File: config.mk
export PLATFORM = asap7
export DESIGN_NAME = uart_rx_framer
export DESIGN_NICKNAME = d
export VERILOG_FILES = /design/src/rtl/uart_rx_framer.sv
export SDC_FILE = /design/constraint.sdc
export NUM_CORES = 1
export LEC_CHECK = 0
export BUFFER_PORTS_ARGS = -buffer_cell BUFx2_ASAP7_75t_R
export CAP_MARGIN = 10
export CELL_PAD_IN_SITES_DETAIL_PLACEMENT = 0
export CELL_PAD_IN_SITES_GLOBAL_PLACEMENT = 2
export CORE_ASPECT_RATIO = 1.1
export CORE_MARGIN = 0.75
export CORE_UTILIZATION = 38
export CORNER = BC
export DETAILED_ROUTE_END_ITERATION = 10
export PLACE_DENSITY_LB_ADDON = 0.15
export SYNTH_ARGS = -nofsm -noshare
export SYNTH_HDL_FRONTEND = slang
export SYNTH_SLANG_ARGS = --single-unit
File: constraint.sdc
# times in ps, capacitances in fF
create_clock -name i_clk -period 279 [get_ports i_clk]
set_input_delay 41.85 -clock i_clk [delete_from_list [all_inputs] [get_ports i_clk]]
set_output_delay 41.85 -clock i_clk [all_outputs]
set_load 5 [all_outputs]
File: src/rtl/uart_rx_framer.sv
// uart_rx_framer: sync hunt, length-prefixed capture, additive checksum verify, verified-frame drain
module uart_rx_framer #(
  parameter logic [7:0] SyncByte      = 8'hA5,
  parameter int         MaxLen        = 16,
  parameter int         TimeoutCycles = 2000
) (
  input  logic       i_clk,
  input  logic       i_rst_n,
  input  logic       i_rx_valid,
  input  logic [7:0] i_rx_byte,
  output logic       o_valid,
  input  logic       i_ready,
  output logic [7:0] o_data,
  output logic       o_last,
  output logic [7:0] o_frame_len,
  output logic       o_busy,
  output logic       o_err_len,
  output logic       o_err_chk,
  output logic       o_err_timeout,
  output logic       o_err_drop
);
  localparam int IW = (MaxLen > 1) ? $clog2(MaxLen) : 1;
  localparam int TW = $clog2(TimeoutCycles + 1);

  typedef enum logic [2:0] {S_IDLE, S_LEN, S_PAYLOAD, S_CHK, S_DRAIN} state_t;

  state_t          state_q, state_d;
  logic [7:0]      len_q, sum_q;
  logic [IW-1:0]   wr_idx_q, rd_idx_q;
  logic [TW-1:0]   cnt_q;
  logic [7:0]      mem [MaxLen];
  logic            err_len_d, err_chk_d, err_to_d, err_drop_d;
  logic            timed, expire, len_bad, wr_last, rd_last, fire;

  assign timed   = state_q == S_LEN || state_q == S_PAYLOAD || state_q == S_CHK;
  assign expire  = !i_rx_valid && cnt_q == TW'(TimeoutCycles - 1);
  assign len_bad = i_rx_byte == 8'd0 || i_rx_byte > 8'(MaxLen);
  assign wr_last = 8'(wr_idx_q) == len_q - 8'd1;
  assign rd_last = 8'(rd_idx_q) == len_q - 8'd1;
  assign fire    = o_valid && i_ready;
  assign o_valid = state_q == S_DRAIN;
  assign o_data  = o_valid ? mem[rd_idx_q] : 8'h00;
  assign o_last  = o_valid && rd_last;
  assign o_busy  = state_q != S_IDLE;

  // next-state and error decode; a byte arriving on the expiry cycle suppresses the timeout
  always_comb begin
    state_d    = state_q;
    err_len_d  = 1'b0;
    err_chk_d  = 1'b0;
    err_to_d   = 1'b0;
    err_drop_d = 1'b0;
    case (state_q)
      S_IDLE:    state_d = (i_rx_valid && i_rx_byte == SyncByte) ? S_LEN : S_IDLE;
      S_LEN:     if (i_rx_valid) begin
                   err_len_d = len_bad;
                   state_d   = len_bad ? S_IDLE : S_PAYLOAD;
                 end
      S_PAYLOAD: state_d = (i_rx_valid && wr_last) ? S_CHK : S_PAYLOAD;
      S_CHK:     if (i_rx_valid) begin
                   err_chk_d = i_rx_byte != sum_q;
                   state_d   = (i_rx_byte == sum_q) ? S_DRAIN : S_IDLE;
                 end
      S_DRAIN:   begin
                   err_drop_d = i_rx_valid;
                   state_d    = (fire && rd_last) ? S_IDLE : S_DRAIN;
                 end
      default:   state_d = S_IDLE;
    endcase
    if (timed && expire) begin
      err_to_d = 1'b1;
      state_d  = S_IDLE;
    end
  end

  // state, datapath registers and registered error pulses
  always_ff @(posedge i_clk or negedge i_rst_n) begin
    if (!i_rst_n) begin
      state_q       <= S_IDLE;
      len_q         <= '0;
      sum_q         <= '0;
      wr_idx_q      <= '0;
      rd_idx_q      <= '0;
      cnt_q         <= '0;
      o_frame_len   <= '0;
      o_err_len     <= 1'b0;
      o_err_chk     <= 1'b0;
      o_err_timeout <= 1'b0;
      o_err_drop    <= 1'b0;
    end else begin
      state_q       <= state_d;
      o_err_len     <= err_len_d;
      o_err_chk     <= err_chk_d;
      o_err_timeout <= err_to_d;
      o_err_drop    <= err_drop_d;
      if (state_q == S_IDLE && state_d == S_LEN) cnt_q <= '0;
      else if (timed) cnt_q <= i_rx_valid ? '0 : cnt_q + TW'(1);
      if (state_q == S_LEN && i_rx_valid && !len_bad) begin
        len_q    <= i_rx_byte;
        sum_q    <= i_rx_byte;
        wr_idx_q <= '0;
      end
      if (state_q == S_PAYLOAD && i_rx_valid) begin
        sum_q    <= sum_q + i_rx_byte;
        wr_idx_q <= wr_idx_q + IW'(1);
      end
      if (state_q == S_CHK && i_rx_valid && i_rx_byte == sum_q) begin
        o_frame_len <= len_q;
        rd_idx_q    <= '0;
      end
      if (fire) rd_idx_q <= rd_idx_q + IW'(1);
    end
  end

  // payload buffer; never read outside DRAIN so it needs no reset
  always_ff @(posedge i_clk) begin
    if (state_q == S_PAYLOAD && i_rx_valid) mem[wr_idx_q] <= i_rx_byte;
  end
endmodule

======== Yosys cells after proc, flatten, opt, wreduce, memory -nomap -nowiden ========
Memories as Yosys holds them, arrays and structs flattened.
Cells that the tools add are included.
word-level totals
  RAM bits ................................ 128
  memories kept ........................... 1
  bits in registers ....................... 50
  input bits .............................. 12
memory list
  name  depth  bits a word  rd ports  clocked after Yosys merged registers in  write ports  line  source
  mem   16     8            1         0                                        1            31    logic [7:0] mem [MaxLen];
operators by class
  add/subtract/negate cells ............... 5
  reductions and logical operators ........ 24
  magnitude comparators ................... 1
  muxes and demuxes ....................... 27
  equality and inequality tests ........... 11
operators by type and width
  operator                 count
  $mux W11                 3
  $mux W8                  3
  $eq A4 B8 Y1             2
  $mux W4                  4
  $mux W3                  5
  $pmux W3 S5              1
  $logic_and A1 B1 Y1      13
  $add A11 B1 Y11 const B  1
  $eq A11 B11 Y1 const B   1
  $mux W1                  10
  $add A4 B1 Y4 const B    2
  $add A8 B8 Y8            1
  $eq A8 B8 Y1             1
  $eq A8 B8 Y1 const B     1
  $gt A8 B5 Y1 const B     1
  $logic_not A8 Y1         1
  $ne A8 B8 Y1             1
  $sub A8 B1 Y8 const B    1
  $eq A3 B1 Y1 const B     2
  $eq A3 B2 Y1 const B     2
  $reduce_bool A2 Y1       3
  $eq A3 B3 Y1 const B     1
  $logic_not A3 Y1         1
  $logic_or A1 B1 Y1       3
  3 further kinds          4

======== Logic depth before layout (Yosys ltp) ========
Gate-level depths: netlist of run 1.
  depth in word-level cells ............... 9
  gate-level depth with buffers ........... 13

======== Least setup slack after synthesis of run 1 ========
Ideal clock, no wire load.
  kind .................................... input-to-reg
  from .................................... input port i_rx_byte[0]
  to ...................................... register sum_q[7]
  cell stages on the path ................. 13
  arrival ................................. 286.9 ps
  setup time .............................. 14.7 ps
  path buffers ............................ 1
  setup slack ............................. -22.6 ps
  path through ............................ BUFx6f -> INVx1 -> NOR2x1 -> FAx1 -> INVx1 -> MAJx2 -> MAJx2 -> MAJx2 -> MAJx2 -> FAx1 -> XOR2x2 -> AO21x1 -> OA21x2
on the way
  longest elaborated chain between the ends .. 5
  elaborated cells between the ends (all ways) .. 8
  classes of those cells .................. add/sub (1); order compare (1); mux (1); reduce/logical (5)
ends and longest elaborated chain
  element                                                  line  source
  start, declared                                          10    input logic [7:0] i_rx_byte,
  $gt A8 B5 Y1 / $logic_not A8 Y1 (equally long branches)  37    assign len_bad = i_rx_byte == 8'd0 || i_rx_byte > 8'(MaxLen);
  $logic_or A1 B1 Y1                                       37
  $logic_not A1 Y1                                         98    if (state_q == S_LEN && i_rx_valid && !len_bad) begin
  $logic_and A1 B1 Y1                                      98
  $reduce_bool A2 Y1 (no source line)                      n/a
  end signal, assigned                                     100   sum_q <= i_rx_byte;
  end signal, assigned                                     104   sum_q <= sum_q + i_rx_byte;
  end, declared                                            28    logic [7:0] len_q, sum_q;
Parallel ways exist; a longest one is shown, timed or not.
A chain may end at the register's enable or synchronous reset.

======== Worst setup path after layout of run 1 ========
  from .................................... register rd_idx_q[0]
  to ...................................... output port o_data[4]
on the way
  longest elaborated chain between the ends .. 2
ends and longest elaborated chain
  element                 line  source
  start, declared         29    logic [IW-1:0] wr_idx_q, rd_idx_q;
  start signal, assigned  111   if (fire) rd_idx_q <= rd_idx_q + IW'(1);
  $mem_v2 Z16 W8          n/a
  $mux W8                 42    assign o_data = o_valid ? mem[rd_idx_q] : 8'h00;
  end, declared           13    output logic [7:0] o_data,
Every way passes these cells.

==> metrics.md, run 1 <==
| Metric | Value |
|---|---|
| Outcome | `finished, violations left` |
| Violated checks | `setup timing` |
| Initial Utilization | `0.385` |
| Post-synthesis share of cell area spent on xor and xnor gates | `0.0270` |
| TritonCTS buffer count | `17` |
| Yosys synthesis warning count | `1` |
| Pin slew with the least headroom to its limit | `188 ps` |
| Number of library cell types mapped by synthesis | `45` |
| Main combinational cell family by area after synthesis | `simple AND/OR/NAND/NOR gates` |
| Die boundary width | `19.6 um` |
| Mean post-synth cell area | `~0.13 sq um` |
| Count of input and output buffers | `34` |
| Routed vias | `9270` |
| Global routing usage summed across all routing layers | `0.0918` |
| Share of cells above drive strength 1 | `0.285` |
| Fraction of the mapped netlist area in adder cells | `0.0102` |
| Synthesized flop and latch total | `around 180` |
| Startpoint Class | `flop` |
| Reg2reg setup slack | `between 6 and 7 ps` |
| Worst Setup Slack, final | `-24.4 ps` |
| Cell count after synthesis | `approximately 1000` |
| Total count of max-transition violations in the final report | `0` |
| Weighted congestion reported at the end of routability-driven placement | `around 0.52` |
| # setup viols final | `9` |
| Level count of the clock H-tree | `4` |
| Core ar. | `355 sq um` |
| Largest net degree at the start of global routing | `51` |
| Leakage | `roughly 100 nW` |
| Critical path data required time | `237 ps` |
| Post-synthesis compound-gate area fraction | `0.230` |
| Die span in y | `21.4 um` |
| Total wire length | `roughly 3.1 mm` |
| Area share of and/or/nand/nor cells after synthesis | `0.238` |
| Power density of the placed cells | `between 10000 and 15000 nW/um^2` |
| Worst-Skew Late Latency | `64 ps` |
| Setup repair after global routing missed its margin | `yes` |
| Total chip power | `2.05 mW` |
| Critical Path, Cell by Cell | `BUFx6f > BUFx12f > NAND2x1 > OA211x2 > OR3x1 > OA21x2 > AO32x1 > BUFx3` |
| Largest incremental delay on the critical path | `42 ps` |
| Via-per-instance ratio | `7.20` |
| Clk slew on worst S/H paths | `13 ps` |
| DRC errors left | `0` |
| Commonest cells after routing, fill and taps aside | `AO21x1 (159), DFFHQNx1 (128), NOR2x1 (106), INVx1 (91), NAND2x1 (91)` |
| Fin Clk Skew | `3.94 ps` |
| Global-route wire length before repair | `~4.7 mm` |
| Average routed wire per standard cell | `2.43 um` |
| Sinks on the clock net | `178` |
| Final critical delay including setup and external delays | `between 300 and 400 ps` |
| Maximum number of buffers from clock root to sink | `2` |
| Die area | `419 sq um` |
| First-pass DRT Iterations | `4` |
| TritonCTS clock tree | `done` |
| Reg2reg path depth | `11` |
| Beginning of the worst register-to-register path | `sum_q[0]` |
| Post-Synthesis Cell Area | `137 sq um` |
| Async set or reset register ratio after synthesis | `0.281` |
| Sequential-to-total area share from yosys stat | `0.411` |
| Arrival time of the worst setup path | `262 ps` |
| Worst reg2reg path endpoint | `sum_q[7]` |
| Detailed placer's ending HPWL | `between 1.5 and 2 mm` |
| Top fanout value on the critical path | `12` |
| Top-Level Pins | `35` |
| Iteration-0 DRC count of the detailed router | `165` |
| Count of max-cap constraint violations | `0` |
| Most common library cell in the layout ignoring fill and taps | `AO21x1` |
| Final standard cell count with taps included and fillers excluded | `1287` |
| Dominant synthesized flop cell | `DFFHQNx1` |
| Net count reported at finish | `1144` |
| N_diodes | `0` |
| Kind of critical path | `reg -> out` |
| Vias in the first global route | `8339` |
| Crit path capture type | `primary output` |
| Max_slew headroom | `0.413` |
| Synthesis-to-finish area growth | `10.7%` |
| Remaining number of nets flagged by the antenna check after routing | `0` |
| Maximum vdd drop | `roughly 0.0049 V` |
| Part of the cycle the worst path needs | `1.09` |
| Achievable Freq | `3.30 GHz` |
| Type of the most critical hold path | `in -> async` |
| Root buffer selected by CTS | `BUFx4` |
| Post-placement worst setup slack | `-10.0 ps` |
| Number of endpoints with negative hold slack in the final report | `0` |
| Hold_ws | `3.64 ps` |
| # rows | `73` |
| Total congestion overflow after global routing | `0` |
| Number of placed instances with taps included | `1230` |
| Standard cell with the maximum stage delay on the critical path | `DFFASRHQNx1` |
[flip-flops by register name, summed over array words and instances (netlist names)]
register and count:
cnt_q 11, mem 128, o_err_drop 1, wr_idx_q 4, len_q 8, sum_q 8
o_err_timeout 1, state_q 3, o_err_chk 1, o_err_len 1, o_frame_len 8, rd_idx_q 4
[critical path: cells and delay by family (launching register included)]
| family | cells | cell delay, ps |
|---|---|---|
| AOI/OAI and AO/OA | 3 | 66 |
| buffers and inverters | 3 | 57 |
| and+or+nand+nor | 2 | 27 |
| DFF | 1 | 42 |
[metal layers]
metal  up-vias  GRT usage  routed length [um]
M5           0     0.0145                  30
M1        3621          -                   -
M4          30     0.0210                 143
M7           -          0                   0
M2        5306      0.226                1420
M3         313      0.185                1540
M6           0          0                   0
[worst max-delay path by stage]
| stage | from | slack, ps | end |
|---|---|---|---|
| global placement | i_rx_byte[0] | -8 | sum_q[7] |
| floorplan | i_rx_byte[0] | -6 | sum_q[7] |
| finish | rd_idx_q[0] | -24 | o_data[4] |
| CTS | rd_idx_q[0] | -28 | o_data[3] |
| global route | rd_idx_q[0] | -35 | o_data[4] |
| detailed placement | i_rx_byte[0] | -10 | sum_q[7] |
[per-stage QoR]
step	utilization	TNS (ps)	instance area [sq um]
floorplan	-	-5.80	139
global placement	0.399	-7.96	142
detailed placement	0.399	-10.0	142
CTS	0.424	-232	151
global route	0.426	-292	151
finish	0.426	-199	151
[cell usage after synthesis, drive strengths merged (9+ instances only)]
| master | n | share of area |
|---|---|---|
| INV | 95 | 0.031 |
| AO32 | 9 | 0.0077 |
| AND3 | 42 | 0.027 |
| DFFASRHQN | 50 | 0.14 |
| NAND2 | 93 | 0.060 |
| NOR2 | 107 | 0.068 |
| DFFHQN | 128 | 0.27 |
| OA211 | 48 | 0.041 |
| XNOR2 | 17 | 0.020 |
| OAI21 | 23 | 0.020 |
| OR3 | 30 | 0.019 |
| OR4 | 11 | 0.0084 |
| AND2 | 45 | 0.035 |
| BUF | 76 | 0.053 |
| AO21 | 160 | 0.10 |
| OA21 | 60 | 0.045 |
[what timing repair did]
item,4_1_cts,5_1_grt
hold buffers,0,0
setup endpoints to repair,9,10
setup buffers,17,4
gates resized for setup,24,3
pin swaps,0,6
cloned,4,1
[report_power, final]
part           internal (mW)  switching (mW)
clock network          0.584           0.377
logic                 0.0751           0.101
registers              0.895          0.0215
[final cells by class]
class	instances	area (sq um)
Clock inverter	5	0.365
Fill cell	1854	204
Inverter	95	4.27
Multi-Input combinational cell	694	69.2
Clock buffer	26	5.69
Tie cell	50	2.19
Sequential cell	178	56.3
Timing Repair Buffer	93	9.14
Tap cell	146	4.26
[cell families (layout without fill, tap and decap cells)]
logic type,Yosys count,in the layout
flops,178,178
compound gates,312,312
fa+ha+maj,9,9
xor+xnor,23,23
buf+inv,171,219
simple gates,350,350
other cells,1,50
(Power assumes the default switching activity.)
==> run 2, diff against run 1 <==
- CORE_ASPECT_RATIO: 1.1 -> 0.6
==> run 2 against run 1 <==
  * The flow still finishes with violations (setup timing)
  * Sequential share of layout area fell by 0.089 points
  * Die area rose by 0.43%
  * Register-to-register slack got worse by 3 ps
  * Critical path type unchanged
==> metrics.md, run 2 (synthesis gave the netlist of run 1 again) <==
| Metric | Value |
|---|---|
| Total length of routed M4 wires | `241 um (+69%)` |
| Die span in y | `16.2 um (-24%)` |
| Fill count | `1859 (+0.27%)` |
| N_diodes | `0 (unchanged)` |
| Clk slew on worst S/H paths | `11 ps (-2 ps)` |
| Power density of the placed cells | `14700 nW/um^2 (+8.5%)` |
| Number of flip-flops in the largest register | `128 (unchanged)` |
| Post-placement worst setup slack | `-11.4 ps (-1.37 ps)` |
| Critical Path, Cell by Cell | `BUFx6f > BUFx6f > NAND2x1 > OA211x2 > OR3x1 > OA21x2 > AO32x1 > BUFx2` |
| Level count of the clock H-tree | `4 (unchanged)` |
| TritonCTS clock tree | `done` |
| # rows | `54 (-26%)` |
| Total congestion overflow after global routing | `0 (unchanged)` |
| First-pass DRT Iterations | `4 (unchanged)` |
| Bufs and invs on worst path | `3 (unchanged)` |
| Total wire length | `3.18 mm (+1.3%)` |
| Highest routed metal layer | `M5` |
| Largest net degree at the start of global routing | `47 (-7.8%)` |
| Storage cell area | `56.3 sq um (unchanged)` |
| Crit path capture type | `primary output` |
| Max_slew headroom | `0.402 (-0.0114)` |
| Top fanout value on the critical path | `11 (-1)` |
| Reg2reg path depth | `11 (unchanged)` |
| Final Util | `0.425 (about the same)` |
| TritonCTS buffer count | `17 (unchanged)` |
| Crit path top cell by count | `BUFx6f` |
| Standard cell with the maximum stage delay on the critical path | `DFFASRHQNx1` |
| Startpoint Class | `flop` |
| Number of endpoints with negative hold slack in the final report | `0 (unchanged)` |
| Die boundary width | `26.0 um (+33%)` |
| Routed vias | `9407 (+1.5%)` |
| Worst Setup Slack, final | `-32.3 ps (-7.83 ps)` |
| Most common library cell in the layout ignoring fill and taps | `AO21x1` |
| Maximum vdd drop | `0.00587 V (+19%)` |
| Count of input and output buffers | `34 (unchanged)` |
| Number of placed instances with taps included | `1204 (-2.1%)` |
| Commonest cells after routing, fill and taps aside | `AO21x1 (159), DFFHQNx1 (128), NOR2x1 (106), INVx1 (91), NAND2x1 (91)` |
| M3 routed WL | `1.25 mm (-19%)` |
| Initial Utilization | `0.384 (-0.00126)` |
| Worst reg2reg path endpoint | `sum_q[7]` |
| Total negative slack for setup checks | `-249 ps (-50.6 ps)` |
| Average routed wire per standard cell | `2.54 um (+4.5%)` |
| Final standard cell count with taps included and fillers excluded | `1248 (-3.0%)` |
| Registers with the most flip-flops | `mem: 128 flops, cnt_q: 11 flops` |
| Outcome | `finished, violations left` |
| Weighted congestion reported at the end of routability-driven placement | `0.559 (+6.6%)` |
| Top-Level Pins | `35 (unchanged)` |
| Part of the cycle the worst path needs | `1.12 (+0.0281)` |
| Reg2reg setup slack | `4 ps (-3 ps)` |
| Type of the most critical hold path | `in -> async` |
| Setup repair after global routing missed its margin | `yes` |
| Arrival time of the worst setup path | `269 ps (+8 ps)` |
| Global routing usage summed across all routing layers | `0.0930 (+0.00120)` |
| Beginning of the worst register-to-register path | `sum_q[0]` |
| # setup viols final | `9 (unchanged)` |
| Share of cells above drive strength 1 | `0.284 (-0.000627)` |
| Global-route wire length before repair | `4.75 mm (+0.87%)` |
| Register with the most flip-flops | `mem` |
| M2 wire length | `1.65 mm (+16%)` |
| DRC errors left | `0 (unchanged)` |
| Critical path data required time | `237 ps (about the same)` |
| Detailed placer's ending HPWL | `2.19 mm (+11%)` |
| Maximum number of buffers from clock root to sink | `2 (unchanged)` |
| Largest incremental delay on the critical path | `45 ps (+3 ps)` |
| Total count of max-transition violations in the final report | `0 (unchanged)` |
| Iteration-0 DRC count of the detailed router | `169 (+2.4%)` |
| Net count reported at finish | `1142 (-0.17%)` |
| Count of max-cap constraint violations | `0 (unchanged)` |
| Core ar. | `357 sq um (+0.33%)` |
| Worst-Skew Late Latency | `61 ps (-3 ps)` |
| Die area | `421 sq um (+0.43%)` |
| Area of combinational cells with multiple inputs | `69.2 sq um (about the same)` |
| Sinks on the clock net | `178 (unchanged)` |
| Cell family with most CP delay | `compound AO/OA/AOI/OAI gates` |
| Vias in the first global route | `8120 (-2.6%)` |
| Via-per-instance ratio | `7.54 (+4.6%)` |
| Pin slew with the least headroom to its limit | `191 ps (+3.63 ps)` |
| Remaining number of nets flagged by the antenna check after routing | `0 (unchanged)` |
| Root buffer selected by CTS | `BUFx8` |
| Achievable Freq | `3.21 GHz (-2.5%)` |
| Synthesis-to-finish area growth | `10.9%` |
| Leakage | `107 nW (+1.8%)` |
| Violated checks | `setup timing` |
| Fin Clk Skew | `5.58 ps (+1.64 ps)` |
| Kind of critical path | `reg -> out` |
| Final critical delay including setup and external delays | `311 ps (+7.83 ps)` |
run 2: cell types whose count changed in the layout (fill, tap and decap cells not counted), sizes merged:
cell / before / now
BUF: 119 / 112
INV: 100 / 106
run 2: stage by stage:
step                      total power, mW  hold WS, ps  instance area, sq um
after detailed placement             1.12         43.9                   142
after CTS                            2.25         3.97                   151
after global routing                 2.29         4.58                   152
after floorplan                      1.08         24.9                   139
after global placement               1.12         43.8                   142
final                                2.23         1.84                   152
run 2: worst register-to-register path, delay by kind of cell (launching register included):
kind | cells | stage delay [ps]
adders and majority gates | 6 | 126
buffers and inverters | 1 | 14
and+or+nand+nor | 1 | 13
xor gates and xnor gates | 1 | 32
DFF | 1 | 49
AOI/OAI and AO/OA | 2 | 29
run 2: area by class of cell:
cell class	instances	area share
Multi-Input combinational cell	694	0.456
Sequential cell	178	0.371
Timing Repair Buffer	91	0.0602
Clock buffer	21	0.0417
Inverter	95	0.0282
Tap cell	108	0.0208
Tie cell	50	0.0144
Clock inverter	11	0.00749
run 2: layer usage:
metal,vias up,global-route usage
M1,3618,-
M2,5347,0.266
M3,393,0.147
M4,49,0.0320
M5,0,0.0153
M6,0,0
M7,-,0
run 2: worst max path at each step:
stage          slack (ps)  cells after the start   endpoint         start
2_1_floorplan          -6                     13   sum_q[7]  i_rx_byte[0]
3_3_place_gp          -11                     13   sum_q[7]  i_rx_byte[0]
3_5_place_dp          -11                     13   sum_q[7]  i_rx_byte[0]
4_1_cts               -31                      8  o_data[6]   rd_idx_q[0]
5_1_grt               -41                      8  o_data[7]   rd_idx_q[0]
6_report              -32                      8  o_data[6]   rd_idx_q[0]
run 2: power breakdown:
group          total [mW]  leakage (nW)  switching (mW)  internal, mW
registers           0.921          22.4          0.0241         0.897
clock network        1.14          7.28           0.457         0.681
logic               0.175          77.1           0.101        0.0746
run 2: timing repair:
action                     4_1_cts  5_1_grt
setup endpoints to repair        9       10
pin swaps                        8        9
hold buffers                     0        0
setup buffers                    9        2
gates resized for setup         20        4
cloned                           1        0
